Note: the PDK is modified. The flow below ran on ASAP7 with modified .lib files, in which the cells' delays, pin capacitances and power were randomly rescaled. The results are therefore not those of the original ASAP7. The other PDK files (.lef, .gds, wire RC) are unchanged.

File: src/rtl/mod_counter_ud.sv
// mod_counter_ud: prescaled modulo-LIMIT up/down counter with wrap or saturate ends.
// Define MODCNT_LOAD_EN to add the iLoad/iLoadVal synchronous load port.
module mod_counter_ud #(
   parameter int  LIMIT    = 60,
   parameter int  PRESCALE = 1,
   parameter int  WRAP     = 1,
   localparam int W        = ($clog2(LIMIT) > 1) ? $clog2(LIMIT) : 1,
   localparam int PW       = ($clog2(PRESCALE) > 1) ? $clog2(PRESCALE) : 1
) (
   input  logic         iClk,
   input  logic         iRst,
   input  logic         iEn,
   input  logic         iDir,
   input  logic         iClr,
`ifdef MODCNT_LOAD_EN
   input  logic         iLoad,
   input  logic [W-1:0] iLoadVal,
`endif
   output logic [W-1:0] oValue,
   output logic         oStrb,
   output logic         oTc
);
   localparam logic [W-1:0]  TOP     = W'(LIMIT - 1);
   localparam logic [W-1:0]  NEAR    = W'(LIMIT - 2);
   localparam logic [PW-1:0] PRE_TOP = PW'(PRESCALE - 1);
   logic [W-1:0]  value;
   logic [W-1:0]  valNext;
   logic [PW-1:0] pre;
   logic          step;
   logic          atTop;
   logic          atBot;
   logic          strbNext;
   assign oValue = value;
   always_comb begin
      step     = iEn && (pre == PRE_TOP);
      atTop    = value == TOP;
      atBot    = value == '0;
      oTc      = step && (iDir ? atBot : atTop);
      valNext  = iDir ? (atBot ? ((WRAP != 0) ? TOP : '0) : value - W'(1))
                      : (atTop ? ((WRAP != 0) ? '0 : TOP) : value + W'(1));
      // Saturating mode pulses on arrival at the end, not while parked there.
      strbNext = (WRAP != 0) ? oTc : step && (iDir ? value == W'(1) : value == NEAR);
   end
`ifdef MODCNT_LOAD_EN
   logic [W-1:0] loadVal;
   assign loadVal = ({1'b0, iLoadVal} >= (W + 1)'(LIMIT)) ? TOP : iLoadVal;
`endif
   always_ff @(posedge iClk) begin
      if (!iRst || iClr) begin
         value <= '0;
         pre   <= '0;
         oStrb <= 1'b0;
      end
`ifdef MODCNT_LOAD_EN
      else if (iLoad) begin
         value <= loadVal;
         pre   <= '0;
         oStrb <= 1'b0;
      end
`endif
      else begin
         if (iEn) pre <= (pre == PRE_TOP) ? '0 : pre + PW'(1);
         if (step) value <= valNext;
         oStrb <= strbNext;
      end
   end
endmodule
File: config.mk
export PLATFORM = asap7
export DESIGN_NAME = mod_counter_ud
export DESIGN_NICKNAME = d
export VERILOG_FILES = /design/src/rtl/mod_counter_ud.sv
export SDC_FILE = /design/constraint.sdc
export NUM_CORES = 1
export LEC_CHECK = 0
export ABC_AREA = 1
export BC_NLDM_LIB_FILES = /design/modified/asap7sc7p5t_AO_RVT_FF_nldm_211120.lib /design/modified/asap7sc7p5t_INVBUF_RVT_FF_nldm_220122.lib /design/modified/asap7sc7p5t_OA_RVT_FF_nldm_211120.lib /design/modified/asap7sc7p5t_SIMPLE_RVT_FF_nldm_211120.lib /design/modified/asap7sc7p5t_SEQ_RVT_FF_nldm_220123.lib
export BUFFER_PORTS_ARGS = -buffer_cell BUFx3_ASAP7_75t_R
export CAP_MARGIN = 20
export CORE_UTILIZATION = 54
export CORNER = BC
export DETAILED_ROUTE_END_ITERATION = 7
export PLACE_DENSITY = 0.82
export SLEW_MARGIN = 20
export SYNTH_ARGS = -nofsm -noshare
export SYNTH_HDL_FRONTEND = slang
export SYNTH_SLANG_ARGS = --single-unit
File: constraint.sdc
# times in ps, capacitances in fF
create_clock -name iClk -period 123 [get_ports iClk]
set_clock_uncertainty 5 [all_clocks]
set_input_delay 6.15 -clock iClk [delete_from_list [all_inputs] [get_ports iClk]]
set_output_delay 6.15 -clock iClk [all_outputs]
set_load 2 [all_outputs]
File: asap7_excerpts/config.mk
# Excerpt of asap7/config.mk
# The design's config.mk overrides what is set with ?=.
export DONT_USE_CELLS          = *x1p*_ASAP7* *xp*_ASAP7*
export DONT_USE_CELLS          += SDF* ICG*
export IO_PLACER_H             ?= M4
export IO_PLACER_V             ?= M5
export PLACE_DENSITY ?= 0.60
export MIN_ROUTING_LAYER       ?= M2
export MIN_CLK_ROUTING_LAYER   ?= M4
export MAX_ROUTING_LAYER       ?= M7
File: asap7_excerpts/tech.lef
# Excerpt of asap7/lef/asap7_tech_1x_201209.lef
LAYER M1
  TYPE ROUTING ;
  DIRECTION VERTICAL ;
  PITCH 0.036 ;
  WIDTH 0.018 ;
END M1
LAYER M2
  TYPE ROUTING ;
  DIRECTION HORIZONTAL ;
  WIDTH 0.018 ;
  PITCH 0.045 0.036 ;
END M2
LAYER M3
  TYPE ROUTING ;
  DIRECTION VERTICAL ;
  PITCH 0.036 ;
  WIDTH 0.018 ;
END M3
LAYER M4
  TYPE ROUTING ;
  DIRECTION HORIZONTAL ;
  PITCH 0.048 ;
  WIDTH 0.024 ;
END M4
LAYER M5
  TYPE ROUTING ;
  DIRECTION VERTICAL ;
  PITCH 0.048 ;
  WIDTH 0.024 ;
END M5
LAYER M6
  TYPE ROUTING ;
  DIRECTION HORIZONTAL ;
  PITCH 0.064 ;
  WIDTH 0.032 ;
END M6
LAYER M7
  TYPE ROUTING ;
  DIRECTION VERTICAL ;
  PITCH 0.064 ;
  WIDTH 0.032 ;
  TYPE ROUTING ;
  DIRECTION VERTICAL ;
END M7
# Excerpt of asap7/lef/asap7sc7p5t_28_R_1x_220121a.lef
SITE asap7sc7p5t
  CLASS CORE ;
  SIZE 0.054 BY 0.270 ;
END asap7sc7p5t
File: asap7_excerpts/setRC.tcl
# Excerpt of asap7/setRC.tcl
# kohm/um and fF/um, for estimates until the routed wires are extracted.
set_layer_rc -layer M2 -resistance 4.62311E-02 -capacitance 1.84542E-01
set_layer_rc -layer M3 -resistance 3.63251E-02 -capacitance 1.53955E-01
set_layer_rc -layer M4 -resistance 2.03083E-02 -capacitance 1.89434E-01
set_layer_rc -layer M5 -resistance 1.93005E-02 -capacitance 1.71593E-01
set_layer_rc -layer M6 -resistance 1.18619E-02 -capacitance 1.76146E-01
set_layer_rc -layer M7 -resistance 1.25311E-02 -capacitance 1.47030E-01
set_wire_rc -signal -resistance 3.23151E-02 -capacitance 1.73323E-01
set_wire_rc -clock -resistance 5.13971E-02 -capacitance 1.44549E-01
File: asap7_excerpts/modified/cells.lib
/* modified .lib: these are not the original PDK's values */
/* An excerpt, not the whole library; the values are the modified ones that the flow read. It holds,
   for a selection of cell families, the type with the most instances after synthesis of the first
   run. Some cells of the worst setup path after layout of the first run are included. Delay tables
   are given for some arcs of that path, cut to the rows and columns near its slews and loads.
   Further tables are examples, with their first few index points only. All files have the units and
   conditions of the first. Other cells, attributes and tables are omitted. */
/* /design/modified/asap7sc7p5t_AO_RVT_FF_nldm_211120.lib (modified) */
library (asap7sc7p5t_AO_RVT_FF_nldm_211120) {
  delay_model : table_lookup;
  capacitive_load_unit (1,ff);
  leakage_power_unit : "1pW";
  time_unit : "1ps";
  voltage_unit : "1V";
  input_threshold_pct_fall : 50;
  input_threshold_pct_rise : 50;
  nom_voltage : 0.77;
  output_threshold_pct_fall : 50;
  output_threshold_pct_rise : 50;
  slew_lower_threshold_pct_fall : 10;
  slew_lower_threshold_pct_rise : 10;
  slew_upper_threshold_pct_fall : 90;
  slew_upper_threshold_pct_rise : 90;
  lu_table_template (delay_template_7x7_x1) {
    variable_1 : input_net_transition;
    variable_2 : total_output_net_capacitance;
  }
  cell (AO21x1_ASAP7_75t_R) {
    area : 0.08748;
    leakage_power () {
      value : 69.7128;
    }
    pin (Y) {
      direction : output;
      function : "(A1 * A2) + (B)";
      max_capacitance : 46.08;
      timing () {
        related_pin : "A1";
        timing_sense : positive_unate;
        timing_type : combinational;
        cell_rise (delay_template_7x7_x1) {
          index_1 ("5, 10");
          index_2 ("0.72, 1.44");
          values ( \
            "9.59829, 11.369", \
            "10.2817, 12.0553" \
          );
        }
      }
    }
    pin (A1) {
      direction : input;
      capacitance : 0.595208;
    }
    pin (A2) {
      direction : input;
      capacitance : 0.608806;
    }
    pin (B) {
      direction : input;
      capacitance : 0.609084;
    }
  }
}
/* /design/modified/asap7sc7p5t_INVBUF_RVT_FF_nldm_220122.lib (modified) */
library (asap7sc7p5t_INVBUF_RVT_FF_nldm_211120) {
  lu_table_template (delay_template_7x7_x1) {
    variable_1 : input_net_transition;
    variable_2 : total_output_net_capacitance;
  }
  cell (BUFx12f_ASAP7_75t_R) {
    area : 0.26244;
    leakage_power () {
      value : 464.455;
    }
    pin (Y) {
      direction : output;
      function : "A";
      max_capacitance : 368.64;
    }
    pin (A) {
      direction : input;
      capacitance : 2.62777;
    }
  }
  cell (BUFx3_ASAP7_75t_R) {
    area : 0.08748;
    pin (Y) {
      direction : output;
      function : "A";
      max_capacitance : 92.16;
      timing () {
        related_pin : "A";
        timing_sense : positive_unate;
        timing_type : combinational;
        cell_fall (delay_template_7x7_x1) {
          index_1 ("5, 10, 20");
          index_2 ("1.44, 2.88, 5.76");
          values ( \
            "7.54869, 8.54713, 10.2313", \
            "8.5493, 9.5485, 11.2284", \
            "10.4616, 11.4584, 13.1415" \
          );
        }
      }
    }
    pin (A) {
      direction : input;
      capacitance : 0.700448;
    }
  }
  cell (INVx1_ASAP7_75t_R) {
    area : 0.04374;
    leakage_power () {
      value : 36.204;
    }
    pin (Y) {
      direction : output;
      function : "!A";
      max_capacitance : 46.08;
      timing () {
        related_pin : "A";
        timing_sense : negative_unate;
        timing_type : combinational;
        cell_rise (delay_template_7x7_x1) {
          index_1 ("5, 10, 20");
          index_2 ("0.72, 1.44, 2.88");
          values ( \
            "3.03736, 4.19227, 6.45377", \
            "3.90171, 5.17572, 7.42704", \
            "5.12494, 6.81721, 9.48384" \
          );
        }
      }
    }
    pin (A) {
      direction : input;
      capacitance : 0.663205;
    }
  }
}
/* /design/modified/asap7sc7p5t_OA_RVT_FF_nldm_211120.lib (modified) */
library (asap7sc7p5t_OA_RVT_FF_nldm_211120) {
  lu_table_template (delay_template_7x7_x1) {
    variable_1 : input_net_transition;
    variable_2 : total_output_net_capacitance;
  }
  cell (OAI21x1_ASAP7_75t_R) {
    area : 0.11664;
    leakage_power () {
      value : 90.6589;
    }
    pin (Y) {
      direction : output;
      function : "(!A1 * !A2) + (!B)";
      max_capacitance : 46.08;
      timing () {
        related_pin : "A1";
        timing_sense : negative_unate;
        timing_type : combinational;
        cell_rise (delay_template_7x7_x1) {
          index_1 ("5, 10, 20");
          index_2 ("0.72, 1.44");
          values ( \
            "5.10815, 6.39183", \
            "6.11678, 7.38032", \
            "7.80007, 9.36292" \
          );
        }
      }
    }
    pin (A1) {
      direction : input;
      capacitance : 1.52423;
    }
    pin (A2) {
      direction : input;
      capacitance : 1.32707;
    }
    pin (B) {
      direction : input;
      capacitance : 1.69603;
    }
  }
}
/* /design/modified/asap7sc7p5t_SIMPLE_RVT_FF_nldm_211120.lib (modified) */
library (asap7sc7p5t_SIMPLE_RVT_FF_nldm_250407) {
  lu_table_template (delay_template_7x7) {
    variable_1 : input_net_transition;
    variable_2 : total_output_net_capacitance;
  }
  power_lut_template (power_template_7x7) {
    variable_1 : input_transition_time;
    variable_2 : total_output_net_capacitance;
  }
  cell (AND2x2_ASAP7_75t_R) {
    area : 0.08748;
    cell_leakage_power : 87.7339;
    leakage_power () {
      value : 87.7339;
    }
    pin (Y) {
      direction : output;
      function : "(A * B)";
      max_capacitance : 92.16;
      timing () {
        related_pin : "A";
        timing_sense : positive_unate;
        timing_type : combinational;
        cell_rise (delay_template_7x7) {
          index_1 ("5, 10, 20");
          index_2 ("1.44, 2.88");
          values ( \
            "10.9948, 12.8775", \
            "11.7287, 13.6096", \
            "13.0384, 14.9293" \
          );
        }
      }
    }
    pin (A) {
      direction : input;
      capacitance : 0.650356;
    }
    pin (B) {
      direction : input;
      capacitance : 0.663563;
    }
  }
  cell (NAND2x1_ASAP7_75t_R) {
    area : 0.08748;
    cell_leakage_power : 77.4042;
    leakage_power () {
      value : 77.4042;
    }
    pin (Y) {
      direction : output;
      function : "(!A) + (!B)";
      max_capacitance : 46.08;
    }
    pin (A) {
      direction : input;
      capacitance : 1.21925;
    }
    pin (B) {
      direction : input;
      capacitance : 1.22102;
    }
  }
  cell (NAND2x2_ASAP7_75t_R) {
    area : 0.1458;
    pin (Y) {
      direction : output;
      function : "(!A) + (!B)";
      max_capacitance : 92.16;
      timing () {
        related_pin : "A";
        timing_sense : negative_unate;
        timing_type : combinational;
        cell_rise (delay_template_7x7) {
          index_1 ("5, 10");
          index_2 ("2.88, 5.76");
          values ( \
            "6.02632, 8.45451", \
            "7.05467, 9.49834" \
          );
        }
      }
    }
    pin (A) {
      direction : input;
      capacitance : 2.37197;
    }
    pin (B) {
      direction : input;
      capacitance : 2.51059;
    }
  }
  cell (NOR2x1_ASAP7_75t_R) {
    area : 0.08748;
    cell_leakage_power : 35.3221;
    leakage_power () {
      value : 35.3221;
    }
    pin (Y) {
      direction : output;
      function : "(!A * !B)";
      max_capacitance : 46.08;
      timing () {
        related_pin : "B";
        timing_sense : negative_unate;
        timing_type : combinational;
        cell_rise (delay_template_7x7) {
          index_1 ("10, 20, 40");
          index_2 ("1.44, 2.88");
          values ( \
            "5.09225, 7.15268", \
            "6.42735, 8.83894", \
            "8.15713, 11.306" \
          );
        }
        cell_fall (delay_template_7x7) {
          index_1 ("5, 10, 20");
          index_2 ("1.44, 2.88, 5.76");
          values ( \
            "4.09751, 5.97294, 9.62215", \
            "4.89905, 6.79277, 10.4651", \
            "6.17031, 8.42956, 12.1561" \
          );
        }
      }
      internal_power () {
        related_pin : "B";
        rise_power (power_template_7x7) {
          index_1 ("5, 10");
          index_2 ("0.72, 1.44");
          values ( \
            "0.856682, 0.87648", \
            "0.83467, 0.851089" \
          );
        }
      }
    }
    pin (A) {
      direction : input;
      capacitance : 1.07855;
    }
    pin (B) {
      direction : input;
      capacitance : 1.09315;
    }
  }
  cell (XOR2x2_ASAP7_75t_R) {
    area : 0.16038;
    cell_leakage_power : 159.297;
    leakage_power () {
      value : 159.297;
    }
    pin (Y) {
      direction : output;
      function : "(A * !B) + (!A * B)";
      max_capacitance : 92.16;
      timing () {
        related_pin : "A";
        timing_sense : non_unate;
        timing_type : combinational;
        cell_rise (delay_template_7x7) {
          index_1 ("5, 10");
          index_2 ("1.44, 2.88, 5.76");
          values ( \
            "14.7867, 16.4416, 19.2587", \
            "15.7259, 17.3835, 20.2" \
          );
        }
      }
      internal_power () {
        related_pin : "B";
        rise_power (power_template_7x7) {
          index_1 ("5, 10");
          index_2 ("1.44, 2.88, 5.76");
          values ( \
            "1.47022, 1.48558, 1.51091", \
            "1.4563, 1.47476, 1.49481" \
          );
        }
      }
    }
    pin (A) {
      direction : input;
      capacitance : 1.22487;
    }
    pin (B) {
      direction : input;
      capacitance : 1.33054;
    }
  }
}
/* /design/modified/asap7sc7p5t_SEQ_RVT_FF_nldm_220123.lib (modified) */
library (asap7sc7p5t_SEQ_RVT_FF_nldm_220123) {
  lu_table_template (delay_template_7x7) {
    variable_1 : input_net_transition;
    variable_2 : total_output_net_capacitance;
  }
  power_lut_template (passive_power_template_7x1) {
    variable_1 : input_transition_time;
  }
  cell (DFFHQNx1_ASAP7_75t_R) {
    area : 0.2916;
    leakage_power () {
      value : 165.768;
    }
    pin (QN) {
      direction : output;
      function : "IQN";
      max_capacitance : 46.08;
      timing () {
        related_pin : "CLK";
        timing_sense : non_unate;
        timing_type : rising_edge;
        cell_fall (delay_template_7x7) {
          index_1 ("5, 10");
          index_2 ("0.72, 1.44, 2.88");
          values ( \
            "27.7101, 30.7785, 35.7463", \
            "29.0216, 32.0927, 37.0617" \
          );
        }
      }
    }
    pin (CLK) {
      direction : input;
      capacitance : 0.495909;
      internal_power () {
        when : "(!D * !QN)";
        fall_power (passive_power_template_7x1) {
          index_1 ("5, 10");
          values ( \
            "0.788333, 0.78197" \
          );
        }
      }
    }
    pin (D) {
      direction : input;
      capacitance : 0.590282;
    }
    ff (IQN,IQNN) {
      clocked_on : "CLK";
      next_state : "!D";
    }
  }
}
(results with the modified .lib)
-- Word-level counts from Yosys, hierarchy flattened
Index checks and enable logic that the tools add are counted.
- add/sub/neg operators: 3
- reductions and logical operators: 5
- bitwise operators: 1
- muxes and demuxes: 5
- equality and inequality tests: 1
- operator list (cell ; count):
    $mux 6 ; 3
    $add 6x1->6 const B ; 1
    $eq 6x6->1 const B ; 1
    $logic_not 6->1 ; 1
    $sub 6x1->6 const B ; 1
    $logic_and 1x1->1 ; 2
    $mux 1 ; 2
    $add 1x1->1 const B ; 1
    $logic_not 1->1 ; 1
    $logic_or 1x1->1 ; 1
    $not 1->1 ; 1
- output and inout bits: 8
- word-level logic and storage cells: 18
- register bits after elaboration: 8
- input bits: 5

-- Longest topological paths before layout
Gate-level depths: netlist of the first run.
- depth after elaboration: 3
- mapped depth: 8
- depth with buffers taken out: 7

-- Worst setup path before layout of the first run
No wires, ideal clock.
- kind: register -> register
- start point: register value[1], in the netlist oValue[1]
- end point: register value[5], in the netlist oValue[5]
- arrival: 95.5 ps
- slack: 9.9 ps
- data required time: 105.4 ps
- clock period less this slack: 113.1 ps
- setup time: 12.6 ps
- stages on the path, launching flop included: 7
- path buffers: 0
- cell sequence: DFFHQNx1 -> NOR2x2 -> NAND2x1 -> OAI21x1 -> OAI21x1 -> NOR2x2 -> NOR2x2
- cells in the longest elaborated chain, start to end: 3
- elaborated cells on any way between the ends: 7
- those cells by class: 2 x add/sub; 1 x eq/ne; 3 x mux; 1 x reduce/logical
- RTL lines (item ; line ; source):
    start, declared ; 26 ; logic [W-1:0] value;
    start signal, assigned ; 63 ; if (step) value <= valNext;
    $add 6x1->6 (tied with other cells) ; 40 ; : (atTop ? ((WRAP != 0) ? '0 : TOP) : value + W'(1));
    $mux 6, on equally long branches ; 40, 39 ;
    $mux 6 (*) ; 39 ; valNext = iDir ? (atBot ? ((WRAP != 0) ? TOP : '0) : value - W'(1))
Mark *: on every way between the ends. The rest lies on a longest branch, timed or not.
A chain may end at the register's enable or synchronous reset.

-- Worst setup path after layout of the first run
- start point: register value[0], in the netlist oValue[0]
- end point: output oTc
- cells in the longest elaborated chain, start to end: 3
- elaborated cells on any way between the ends: 4
- those cells by class: 1 x eq/ne; 1 x mux; 2 x reduce/logical
- RTL lines (item ; line ; source):
    $eq 6x6->1 / $logic_not 6->1 (equally long branches) ; 36, 37 ;
    $mux 1 (*) ; 38 ; oTc = step && (iDir ? atBot : atTop);
    $logic_and 1x1->1 (*) ; 38 ;
    end, declared ; 21 ; output logic oTc
Marks and branches as above.

-- Cells and area after synthesis of the first run, for the excerpt's cell types
- cells by type (cell type ; count ; total area (um^2)):
    NOR2x1 ; 15 ; 1.312
    NAND2x1 ; 9 ; 0.787
    DFFHQNx1 ; 7 ; 2.041
    INVx1 ; 7 ; 0.306
    XOR2x2 ; 6 ; 0.962
    OAI21x1 ; 5 ; 0.583
    AO21x1 ; 4 ; 0.350
    NAND2x2 ; 2 ; 0.292
    BUFx12f ; 1 ; 0.262
    AND2x2 ; 1 ; 0.087
    other types (11) ; 20 ; 2.581
    all cells ; 77 ; 9.564

-- Cell delays on the worst setup path of the routed design of the first run
Extracted parasitics: loads include the wires, and delays are computed at the effective capacitance, not at the whole load.
- kind: register -> output
- launch clock arrival: 16.4 ps
- arcs (cell type ; timing arc ; edges ; input wire delay (ps) ; slew at the input (ps) ; fanout ; output load (fF) ; arc delay (ps) ; arrival at the output (ps)):
    DFFHQNx1 ; CLK->QN ; rise->fall ; 0.0 ; 7.0 ; 1 ; 1.46 ; 31.3 ; 47.7
    BUFx6f ; A->Y ; fall->fall ; 0.1 ; 15.0 ; 6 ; 8.47 ; 10.3 ; 58.1
    NAND2x2 ; A->Y ; fall->rise ; 1.8 ; 9.3 ; 3 ; 3.69 ; 7.5 ; 67.4
    NOR2x2 ; A->Y ; rise->fall ; 0.3 ; 10.2 ; 3 ; 5.66 ; 7.3 ; 74.9
    NAND2x2 ; B->Y ; fall->rise ; 0.3 ; 10.4 ; 2 ; 3.61 ; 6.7 ; 82.0
    NOR2x1 ; B->Y ; rise->fall ; 0.4 ; 10.1 ; 2 ; 2.72 ; 6.5 ; 88.8
    NOR2x1 ; B->Y ; fall->rise ; 0.3 ; 10.5 ; 2 ; 2.12 ; 6.0 ; 95.1
    NOR2x1 ; A->Y ; rise->fall ; 0.3 ; 9.1 ; 1 ; 0.91 ; 4.7 ; 100.1
    BUFx3 ; A->Y ; fall->fall ; 0.1 ; 5.0 ; 1 ; 2.21 ; 8.0 ; 108.2
- arrival: 108.4 ps
- data required time: 111.8 ps
- slack: 3.5 ps

(results with the modified .lib)
==> impl_metrics.py, run 1 <==
metrics = {
    "placed_design": {
        "io_buffers": 12,
        "dpl_worst_slack_ps": 11.5,
        "dp_hpwl_um": 124,
        "placed_area_um2": 11.4,
        "dpl.cell_count": 120,
        "gp_congestion": 0.486,
    },
    "critical_path": {
        "critPathMaxFanout": 6,
        "worstPathArrival_ps": 108,
        "regToRegSetupSlack_ps": 12,
        "crit_required_ps": 112,
        "crit_path_end_kind": "output port",
        "critPathLaunchType": "flop",
        "critical_path_class": "reg -> out",
    },
    "pwr": {
        "combinationalPowerShare": 0.394,
        "power.density_nw_per_um2": 26900,
        "p_leak_nw": 8.04,
        "power.internal_uw": 251,
        "max-vdd-ir-drop_uv": 7710,
        "p_sw_uw": 96.1,
        "power.total_uw": 347,
        "swShare": 0.277,
        "seqPwrFrac": 0.294,
        "clockPowerShare": 0.311,
    },
    "synthesis": {
        "syn-num-nets": 82,
        "synth-compound-area-share": 0.133,
        "synth_warnings": 1,
        "synthAdderAreaFrac": 0,
        "synth_top_cell_by_area": "DFFHQNx1",
        "syn_area_per_cell_um2": 0.124,
        "yosys-top-cells-count": "NOR2x1 (15), NAND2x1 (9), DFFHQNx1 (7), INVx1 (7), XOR2x2 (6)",
        "synth_comb_area_leader": "simple AND/OR/NAND/NOR gates",
        "ys_ff_latch": 7,
        "synth_simple_gate_area_frac": 0.427,
        "synthXorXnorAreaFrac": 0.119,
        "yosysMostFrequentCell": "NOR2x1",
        "syn_area_um2": 9.56,
        "ys.flop_type": "DFFHQNx1",
        "ys_seq_area_frac": 0.213,
        "syn_inst": 77,
        "yosys.cell_types.count": 21,
        "yosys-top-cells-area": "DFFHQNx1 (21%), NOR2x1 (14%), XOR2x2 (10%)",
        "synthArstFlopShare": 0,
        "synth_top_area_frac": 0.213,
    },
    "sta": {
        "rsz0062_at_grt": "false",
        "final_max_slew_viol_count": 0,
        "tightestPinTransition_ps": 33.4,
        "setup_violations": 0,
        "fin_tns_setup_ps": 0,
        "max_freq_ghz": 8.37,
        "finalCritPeriodShare": 0.972,
        "whs_ps": 2.57,
        "hold_viol": 0,
        "fin_ws_ps": 3.46,
        "finalWorstPathRequiredPeriod_ps": 120,
        "slew_headroom": 0.896,
    },
    "routing": {
        "num_vias": 693,
        "dr_wl_m3_um": 84,
        "wl_m2_um": 61,
        "ant_nets": 0,
        "vias_per_cell": 5.06,
        "drc_errors": 0,
        "drt_iter0_drc": 1,
        "post_drt_wl_per_cell_um": 1.22,
        "drt_wl_total_um": 167,
        "dr_wl_m4_um": 12,
        "firstDrtPassIters": 2,
    },
    "global_route": {
        "grt_pass1_vias": 695,
        "grt_max_degree": 8,
        "grtUsageTotal": 0.0608,
        "grt_pass1_wl_um": 273,
        "grt_overflow_total": 0,
    },
    "cells_and_area": {
        "final_util": 0.765,
        "finalNonFillerCells": 137,
        "antennaDiodeCount": 0,
        "stdcell_area_um2": 12.9,
        "area_growth_pct": 34.6,
        "drive_gt1_frac": 0.505,
        "nets": 113,
        "n_fill_cell": 97,
    },
    "clocking": {
        "clk_latency_ps": 17,
        "cts_max_level": 1,
        "cts.path.max_buffers": 2,
        "cts_buffers": 3,
        "path_clk_slew_ps": 7,
        "cts_num_sinks": 7,
        "cts_tree": "built",
        "cts_root_buffer": "BUFx2",
    },
    "floorplan": {
        "core_um2": 16.8,
        "die_y_um": 6.21,
        "die_x_um": 6.21,
        "io_pins": 13,
        "start_util": 0.568,
        "die_area_um2": 38.5,
        "core.rowCount": 15,
    },
    "min_path": {
        "hold_class": "in -> reg",
    },
    "status": {
        "status": "completed",
    },
    "run": {
        "cap_violations": 0,
    },
}
[path summary, 6_finish.rpt]
| path | from | depth (start not counted) | endpoint |
|---|---|---|---|
| worst max-delay path | oValue[0] | 8 | oTc |
| worst max register to register | oValue[0] | 9 | oValue[5] |
| worst min-delay path | iEn | 5 | oValue[2] |
| worst min register to register | oValue[5] | 2 | oValue[5] |
[state kept, by name, summed over array words and instances, names as in the netlist]
name,count
oStrb,1
oValue,6
[placed cells by master (no fill, tap or decap)]
| cell | n |
|---|---|
| XOR2x1 | 1 |
| NOR2x1 | 15 |
| AND3x1 | 1 |
| INVx3 | 1 |
| DFFHQNx2 | 1 |
| DFFHQNx1 | 6 |
| NOR2x2 | 4 |
| XOR2x2 | 6 |
| NOR3x1 | 4 |
| INVx2 | 3 |
| INVx1 | 7 |
| OAI21x1 | 5 |
| AND2x2 | 1 |
| BUFx2 | 7 |
| AOI21x1 | 2 |
| BUFx6f | 1 |
| NOR3x2 | 1 |
| NAND2x2 | 3 |
| BUFx3 | 25 |
| NAND2x1 | 8 |
| OA21x2 | 1 |
| AO21x1 | 4 |
[metal layers]
metal	track usage	vias to the layer above	part of all wire
M5	0.0432	0	0.054
M6	0	0	0
M7	0	-	0
M3	0.125	27	0.50
M4	0.0164	8	0.072
M2	0.113	366	0.37
M1	-	292	-
[final cells by class]
type | instances | area, um2 | share of cell area
Sequential cell | 7 | 2.06 | 0.160
Tap cell | 30 | 0.875 | 0.0680
Clock buffer | 4 | 0.292 | 0.0227
Inverter | 11 | 0.554 | 0.0430
Timing Repair Buffer | 29 | 2.55 | 0.198
Multi-Input combinational cell | 56 | 6.55 | 0.508
[cells by family (layout without fill, tap and decap cells)]
kind of cell,after synthesis,count (layout)
xor gates and xnor gates,7,7
DFF,7,7
buffers and inverters,14,44
and+or+nand+nor,37,37
AOI/OAI and AO/OA,12,12
[power groups by stage]
| stage | registers (mW) | clock network (mW) | logic [mW] |
|---|---|---|---|
| 6_report | 0.102 | 0.108 | 0.137 |
| 5_1_grt | 0.102 | 0.112 | 0.141 |
| 4_1_cts | 0.102 | 0.109 | 0.119 |
| 3_5_place_dp | 0.104 | 0 | 0.113 |
| 3_3_place_gp | 0.104 | 0 | 0.112 |
| 2_1_floorplan | 0.106 | 0 | 0.0906 |
[what timing repair did]
| item | 4_1_cts | 5_1_grt |
|---|---|---|
| hold endpoints to repair | 6 | 0 |
| hold buffers | 3 | 0 |
| pin swaps | 1 | 2 |
| resized for setup | 1 | 3 |
| endpoints found under the setup margin | 1 | 1 |
| setup buffers | 2 | 8 |
[critical path, stage by stage (launching register included)]
cell and delay, ps:
DFFHQNx1 31, BUFx6f 10, NAND2x2 7, NOR2x2 7
NAND2x2 7, NOR2x1 6, NOR2x1 6, NOR2x1 5
BUFx3 8
Note: power is estimated with default switching activity, not from simulation.
==> run 2: changes to the inputs <==
--- a/config.mk
+++ b/config.mk
@@ -9,10 +9,12 @@
 export BC_NLDM_LIB_FILES = /design/modified/asap7sc7p5t_AO_RVT_FF_nldm_211120.lib /design/modified/asap7sc7p5t_INVBUF_RVT_FF_nldm_220122.lib /design/modified/asap7sc7p5t_OA_RVT_FF_nldm_211120.lib /design/modified/asap7sc7p5t_SIMPLE_RVT_FF_nldm_211120.lib /design/modified/asap7sc7p5t_SEQ_RVT_FF_nldm_220123.lib
 export BUFFER_PORTS_ARGS = -buffer_cell BUFx3_ASAP7_75t_R
 export CAP_MARGIN = 20
-export CORE_UTILIZATION = 54
+export CORE_UTILIZATION = 57
 export CORNER = BC
+export CTS_BUF_LIST = BUFx8_ASAP7_75t_R
+export CTS_CLUSTER_SIZE = 8
 export DETAILED_ROUTE_END_ITERATION = 7
-export PLACE_DENSITY = 0.82
+export PLACE_DENSITY = 0.86
 export SLEW_MARGIN = 20
 export SYNTH_ARGS = -nofsm -noshare
 export SYNTH_HDL_FRONTEND = slang
(results with the modified .lib)
==> run 2 against run 1 <==
Compared with the run above: sequential power about the same; clock power up 110%; routed wire length up 21%; cell count unchanged; via count up 8.2%; first-iteration DRC count rose to 11 times the previous value; design area up 4.3%.
==> impl_metrics.py, run 2 (synthesis gave the netlist of run 1 again) <==
metrics = {
    "sta": {
        "setup_violations": 0,
        "tightestPinTransition_ps": 33.5,
        "hold_viol": 0,
        "max_freq_ghz": 8.25,
        "finalCritPeriodShare": 0.986,
        "whs_ps": 0.365,
        "final_max_slew_viol_count": 0,
        "slew_headroom": 0.895,
        "finalWorstPathRequiredPeriod_ps": 121,
    },
    "critical_path": {
        "crit_required_ps": 112,
        "reg2regPathDepth": 9,
        "crit_path_end_kind": "output port",
        "critPathLaunchType": "flop",
        "cp_cell_sequence": "BUFx3 -> BUFx6f -> NOR2x2 -> NAND2x1 -> OAI21x1 -> NAND2x1 -> NOR2x1 -> BUFx3",
        "cp_slowest_cell": "DFFHQNx1",
        "path_delay_family": "flip-flops",
        "worstPathArrival_ps": 110,
        "worst-path-stages": 8,
        "critPathBufInv": 3,
        "critical_path_class": "reg -> out",
        "critPathMaxFanout": 4,
        "cp_slowest_stage_delay_ps": 30,
    },
    "min_path": {
        "hold_class": "in -> reg",
        "hold_depth": 5,
    },
    "clocking": {
        "cts.path.max_buffers": 2,
        "cts_tree": "built",
        "cts_max_level": 1,
        "cts_num_sinks": 7,
        "path_clk_slew_ps": 5,
        "cts_buffers": 3,
        "clk_latency_ps": 19,
        "cts_root_buffer": "BUFx8",
    },
    "routing": {
        "dr_wl_m3_um": 103,
        "drc_errors": 0,
        "num_vias": 750,
        "ant_nets": 0,
        "firstDrtPassIters": 2,
        "drt_iter0_drc": 11,
        "wl_m2_um": 70,
        "dr_wl_m4_um": 20,
        "post_drt_wl_per_cell_um": 1.47,
        "vias_per_cell": 5.47,
        "drt_wl_total_um": 202,
    },
    "global_route": {
        "grt_overflow_total": 0,
        "grt_pass1_wl_um": 283,
        "grtUsageTotal": 0.0649,
        "grt_max_degree": 8,
        "grt_pass1_vias": 663,
    },
    "cells_and_area": {
        "nets": 115,
        "area_growth_pct": 40.4,
        "layout_common_cells": "BUFx3 (24), NOR2x1 (14), INVx1 (8), NAND2x1 (8)",
        "antennaDiodeCount": 0,
        "largest_reg_flops": 6,
        "final_common_cell": "BUFx3",
        "final_util": 0.877,
        "n_fill_cell": 55,
        "drive_gt1_frac": 0.514,
        "multi_input_area_um2": 6.60,
        "regArea_um2": 2.06,
    },
    "placed_design": {
        "dp_hpwl_um": 119,
        "io_buffers": 12,
        "gp_congestion": 0.492,
    },
    "pwr": {
        "seqPwrFrac": 0.215,
        "p_leak_nw": 8.75,
        "swShare": 0.220,
        "combinationalPowerShare": 0.301,
        "power.density_nw_per_um2": 35600,
        "p_sw_uw": 105,
        "max-vdd-ir-drop_uv": 12900,
        "power.internal_uw": 373,
        "clockPowerShare": 0.485,
    },
    "floorplan": {
        "die_area_um2": 37.2,
        "die_y_um": 6.10,
        "core_um2": 15.3,
        "io_pins": 13,
        "start_util": 0.625,
        "die_x_um": 6.10,
        "core.rowCount": 14,
    },
    "status": {
        "status": "completed",
    },
    "run": {
        "cap_violations": 0,
    },
}
==> run 2: cell count changes in the layout (fill, tap and decap cells not counted), sizes merged <==
cell / delta
BUF: +1
INV: +1
==> run 2: metal layers <==
| metal | GRT usage | up-vias | share of wire |
|---|---|---|---|
| M7 | 0 | - | 0 |
| M3 | 0.125 | 41 | 0.51 |
| M6 | 0 | 0 | 0 |
| M5 | 0.0279 | 0 | 0.035 |
| M1 | - | 295 | - |
| M2 | 0.129 | 405 | 0.35 |
| M4 | 0.0378 | 9 | 0.099 |
==> run 2: repair_timing <==
action	4_1_cts	5_1_grt
pin swaps	1	7
gates resized for setup	3	3
setup buffers	5	6
hold endpoints to repair	6	0
hold buffers	4	0
setup endpoints to repair	1	1
==> run 2: layout make-up <==
type | instances | area share
multi-input cells | 56 | 0.492
clock inverters | 1 | 0.00326
well taps | 28 | 0.0608
inverters | 11 | 0.0413
repair buffers | 31 | 0.211
flip-flops and latches | 7 | 0.153
clock buffers | 3 | 0.0391
==> run 2: final timing paths <==
check,from,slack (ps),endpoint
setup reg to reg,oValue[0],9,oValue[4]
setup / recovery,oValue[1],2,oTc
hold reg to reg,oValue[2],40,oValue[2]
hold / removal,iEn,0.4,oValue[2]
==> run 2: metrics by stage <==
stage / cell area [um2] / cells / setup TNS [ps] / total power [mW] / setup slack, ps
2_1_floorplan: 9.56 / 77 / 0 / 0.197 / 9.89
3_3_place_gp: 11.3 / 118 / 0 / 0.215 / 14.3
3_5_place_dp: 11.3 / 118 / 0 / 0.216 / 12.8
4_1_cts: 12.7 / 131 / 0 / 0.461 / 0.0852
5_1_grt: 13.4 / 137 / -0.648 / 0.489 / -0.648
6_report: 13.4 / 137 / 0 / 0.479 / 1.77
==> run 2: power groups by stage <==
| stage | Clock (mW) | Combinational [mW] | Sequential (mW) |
|---|---|---|---|
| after floorplan | 0 | 0.0906 | 0.106 |
| after global placement | 0 | 0.112 | 0.104 |
| after detailed placement | 0 | 0.113 | 0.104 |
| after CTS | 0.231 | 0.128 | 0.102 |
| after global routing | 0.238 | 0.148 | 0.103 |
| final | 0.232 | 0.144 | 0.103 |
==> run 2: worst register-to-register path, stage delays in order, from the launching register on <==
cell	delay, ps
DFFHQNx1	32
BUFx6f	9
BUFx6f	7
BUFx3	11
NOR3x2	8
NAND2x1	6
XOR2x2	12
NOR2x1	4
NOR2x1	5
NOR2x1	4
==> run 3: changes to the inputs <==
--- a/config.mk
+++ b/config.mk
@@ -9,12 +9,13 @@
 export BC_NLDM_LIB_FILES = /design/modified/asap7sc7p5t_AO_RVT_FF_nldm_211120.lib /design/modified/asap7sc7p5t_INVBUF_RVT_FF_nldm_220122.lib /design/modified/asap7sc7p5t_OA_RVT_FF_nldm_211120.lib /design/modified/asap7sc7p5t_SIMPLE_RVT_FF_nldm_211120.lib /design/modified/asap7sc7p5t_SEQ_RVT_FF_nldm_220123.lib
 export BUFFER_PORTS_ARGS = -buffer_cell BUFx3_ASAP7_75t_R
 export CAP_MARGIN = 20
-export CORE_UTILIZATION = 57
+export CORE_AREA = 1 1 5.1 5.3
 export CORNER = BC
 export CTS_BUF_LIST = BUFx8_ASAP7_75t_R
 export CTS_CLUSTER_SIZE = 8
 export DETAILED_ROUTE_END_ITERATION = 7
-export PLACE_DENSITY = 0.86
+export DIE_AREA = 0 0 6.1 6.3
+export PLACE_DENSITY = 0.88
 export SLEW_MARGIN = 20
 export SYNTH_ARGS = -nofsm -noshare
 export SYNTH_HDL_FRONTEND = slang
==> constraint.sdc (replaced) <==
# times in ps, capacitances in fF
create_clock -name iClk -period 160 [get_ports iClk]
set_clock_uncertainty 5 [all_clocks]
set_input_delay 8 -clock iClk [delete_from_list [all_inputs] [get_ports iClk]]
set_output_delay 8 -clock iClk [all_outputs]
set_load 2 [all_outputs]
(results with the modified .lib)
==> run 3 against run 2 <==
Compared with the run above: count of clock-buffer cells in the layout unchanged; die area rose by 3.4%; hold slack better by 1.7 ps; sequential share of layout area up 1.9 points; core utilization decreased by 15 points; flip-flop and latch count is the same; cell count is 9.5% lower; global-route usage fell by 0.37 points; combinational power decreased by 42%; register-to-register slack better by 32 ps; clock power is 24% lower; first-iteration DRC count shrank 100%.
==> impl_metrics.py, run 3 (synthesis gave the netlist of run 1 again) <==
metrics = {
    "pwr": {
        "power.total_uw": 343,
        "max-vdd-ir-drop_uv": 9190,
        "power.density_nw_per_um2": 28900,
        "p_leak_nw": 6.86,
    },
    "clocking": {
        "path_clk_slew_ps": 5,
        "cts_tree": "built",
        "clk_latency_ps": 19,
        "cts_num_sinks": 7,
        "cts_root_buffer": "BUFx8",
        "cts.path.max_buffers": 2,
        "cts_max_level": 1,
        "cts_buffers": 3,
    },
    "critical_path": {
        "worstPathArrival_ps": 131,
        "cp_slowest_cell": "DFFHQNx1",
        "cp_slowest_stage_delay_ps": 51,
        "critical_path_class": "reg -> out",
        "critPathMaxFanout": 6,
        "cp_cell_sequence": "NAND2x1 -> NOR2x2 -> NAND2x2 -> NOR2x1 -> NOR2x1 -> NOR2x1 -> BUFx3",
        "r2r-end": "oValue[2]",
        "crit_path_end_kind": "output port",
        "crit_required_ps": 147,
        "regToRegSetupSlack_ps": 40,
        "cp_common_cell": "NOR2x1",
        "critPathBufInv": 1,
        "reg2regPathDepth": 7,
        "critPathLaunchType": "flop",
        "path_delay_family": "flip-flops",
        "r2r_start": "oValue[2]",
    },
    "floorplan": {
        "die_x_um": 6.10,
        "core.rowCount": 15,
        "io_pins": 13,
        "die_area_um2": 38.4,
        "core_um2": 16.4,
        "start_util": 0.583,
        "die_y_um": 6.30,
    },
    "sta": {
        "tightestPinTransition_ps": 58.1,
        "rsz0062_at_grt": "false",
        "setup_violations": 0,
        "final_max_slew_viol_count": 0,
        "finalWorstPathRequiredPeriod_ps": 144,
        "finalCritPeriodShare": 0.902,
        "max_freq_ghz": 6.93,
        "fin_tns_setup_ps": 0,
        "hold_viol": 0,
        "slew_headroom": 0.819,
    },
    "routing": {
        "num_vias": 616,
        "drc_errors": 0,
        "drt_iter0_drc": 0,
        "vias_per_cell": 4.97,
        "firstDrtPassIters": 1,
        "drt_wl_total_um": 167,
        "post_drt_wl_per_cell_um": 1.35,
        "ant_nets": 0,
    },
    "cells_and_area": {
        "final_common_cell": "NOR2x1",
        "nets": 100,
        "largest_reg_flops": 6,
        "antennaDiodeCount": 0,
        "drive_gt1_frac": 0.404,
        "area_growth_pct": 24.2,
        "layout_common_cells": "NOR2x1 (15), BUFx3 (13), NAND2x1 (9)",
    },
    "placed_design": {
        "gp_congestion": 0.483,
        "io_buffers": 12,
        "dp_hpwl_um": 133,
    },
    "min_path": {
        "hold_depth": 5,
        "hold_end": "oValue[2]",
        "hold_class": "in -> reg",
        "worstHoldStart": "iEn",
    },
    "global_route": {
        "grt_pass1_vias": 660,
        "grt_pass1_wl_um": 275,
        "grtUsageTotal": 0.0613,
        "grt_max_degree": 8,
        "grt_overflow_total": 0,
    },
    "status": {
        "status": "completed",
    },
    "run": {
        "cap_violations": 0,
    },
}
## run 3: cell type report
cell class | instances | area (um2)
Clock buffer | 3 | 0.525
Sequential cell | 7 | 2.04
Tap cell | 30 | 0.875
Fill cell | 93 | 4.52
Clock inverter | 1 | 0.0437
Multi-Input combinational cell | 56 | 6.49
Timing Repair Buffer | 16 | 1.36
Inverter | 11 | 0.554
## run 3: tightest hold or removal path, cell delays in order
cell,delay (ps)
BUFx2,6
BUFx3,10
OAI21x1,4
NOR2x1,3
NOR2x1,3
## run 3: power breakdown
part / total [mW] / switching (mW) / internal [mW]
Sequential: 0.0818 / 0.00527 / 0.0766
Combinational: 0.0837 / 0.0408 / 0.0429
Clock: 0.177 / 0.0296 / 0.148
Total: 0.343 / 0.0757 / 0.267
## run 3: through the flow
| step | instance area (um2) | setup WS, ps | instances | hold WS (ps) | utilization |
|---|---|---|---|---|---|
| after floorplan | 9.56 | 46.9 | 77 | 1.63 | - |
| after global placement | 11.1 | 40.1 | 117 | 11.0 | 0.676 |
| after detailed placement | 11.1 | 37.6 | 117 | 11.5 | 0.676 |
| after CTS | 11.9 | 16.6 | 124 | 1.53 | 0.724 |
| after global routing | 11.9 | 13.0 | 124 | 2.27 | 0.724 |
| final | 11.9 | 15.7 | 124 | 2.09 | 0.724 |
## run 3: metal layers
metal,track usage,share of wire,wire length [um],up-vias
M2,0.108,0.37,62,317
M1,-,-,-,265
M4,0.0252,0.060,10,10
M6,0,0,0,0
M3,0.128,0.52,87,24
M5,0.0370,0.042,7,0
M7,0,0,0,-
## run 3: repair_timing
item,4_1_cts,5_1_grt
setup buffers,0,0
hold endpoints to repair,6,0
resized for setup,0,0
hold buffers,3,0
## run 3: worst max-delay path by stage
| stage | from | depth (start not counted) | slack, ps | endpoint |
|---|---|---|---|---|
| after floorplan | oValue[1] | 6 | 47 | oValue[5] |
| after global placement | oValue[2] | 7 | 40 | oTc |
| after detailed placement | oValue[2] | 7 | 38 | oTc |
| after CTS | oValue[2] | 7 | 17 | oTc |
| after global routing | oValue[2] | 7 | 13 | oTc |
| final | oValue[2] | 7 | 16 | oTc |
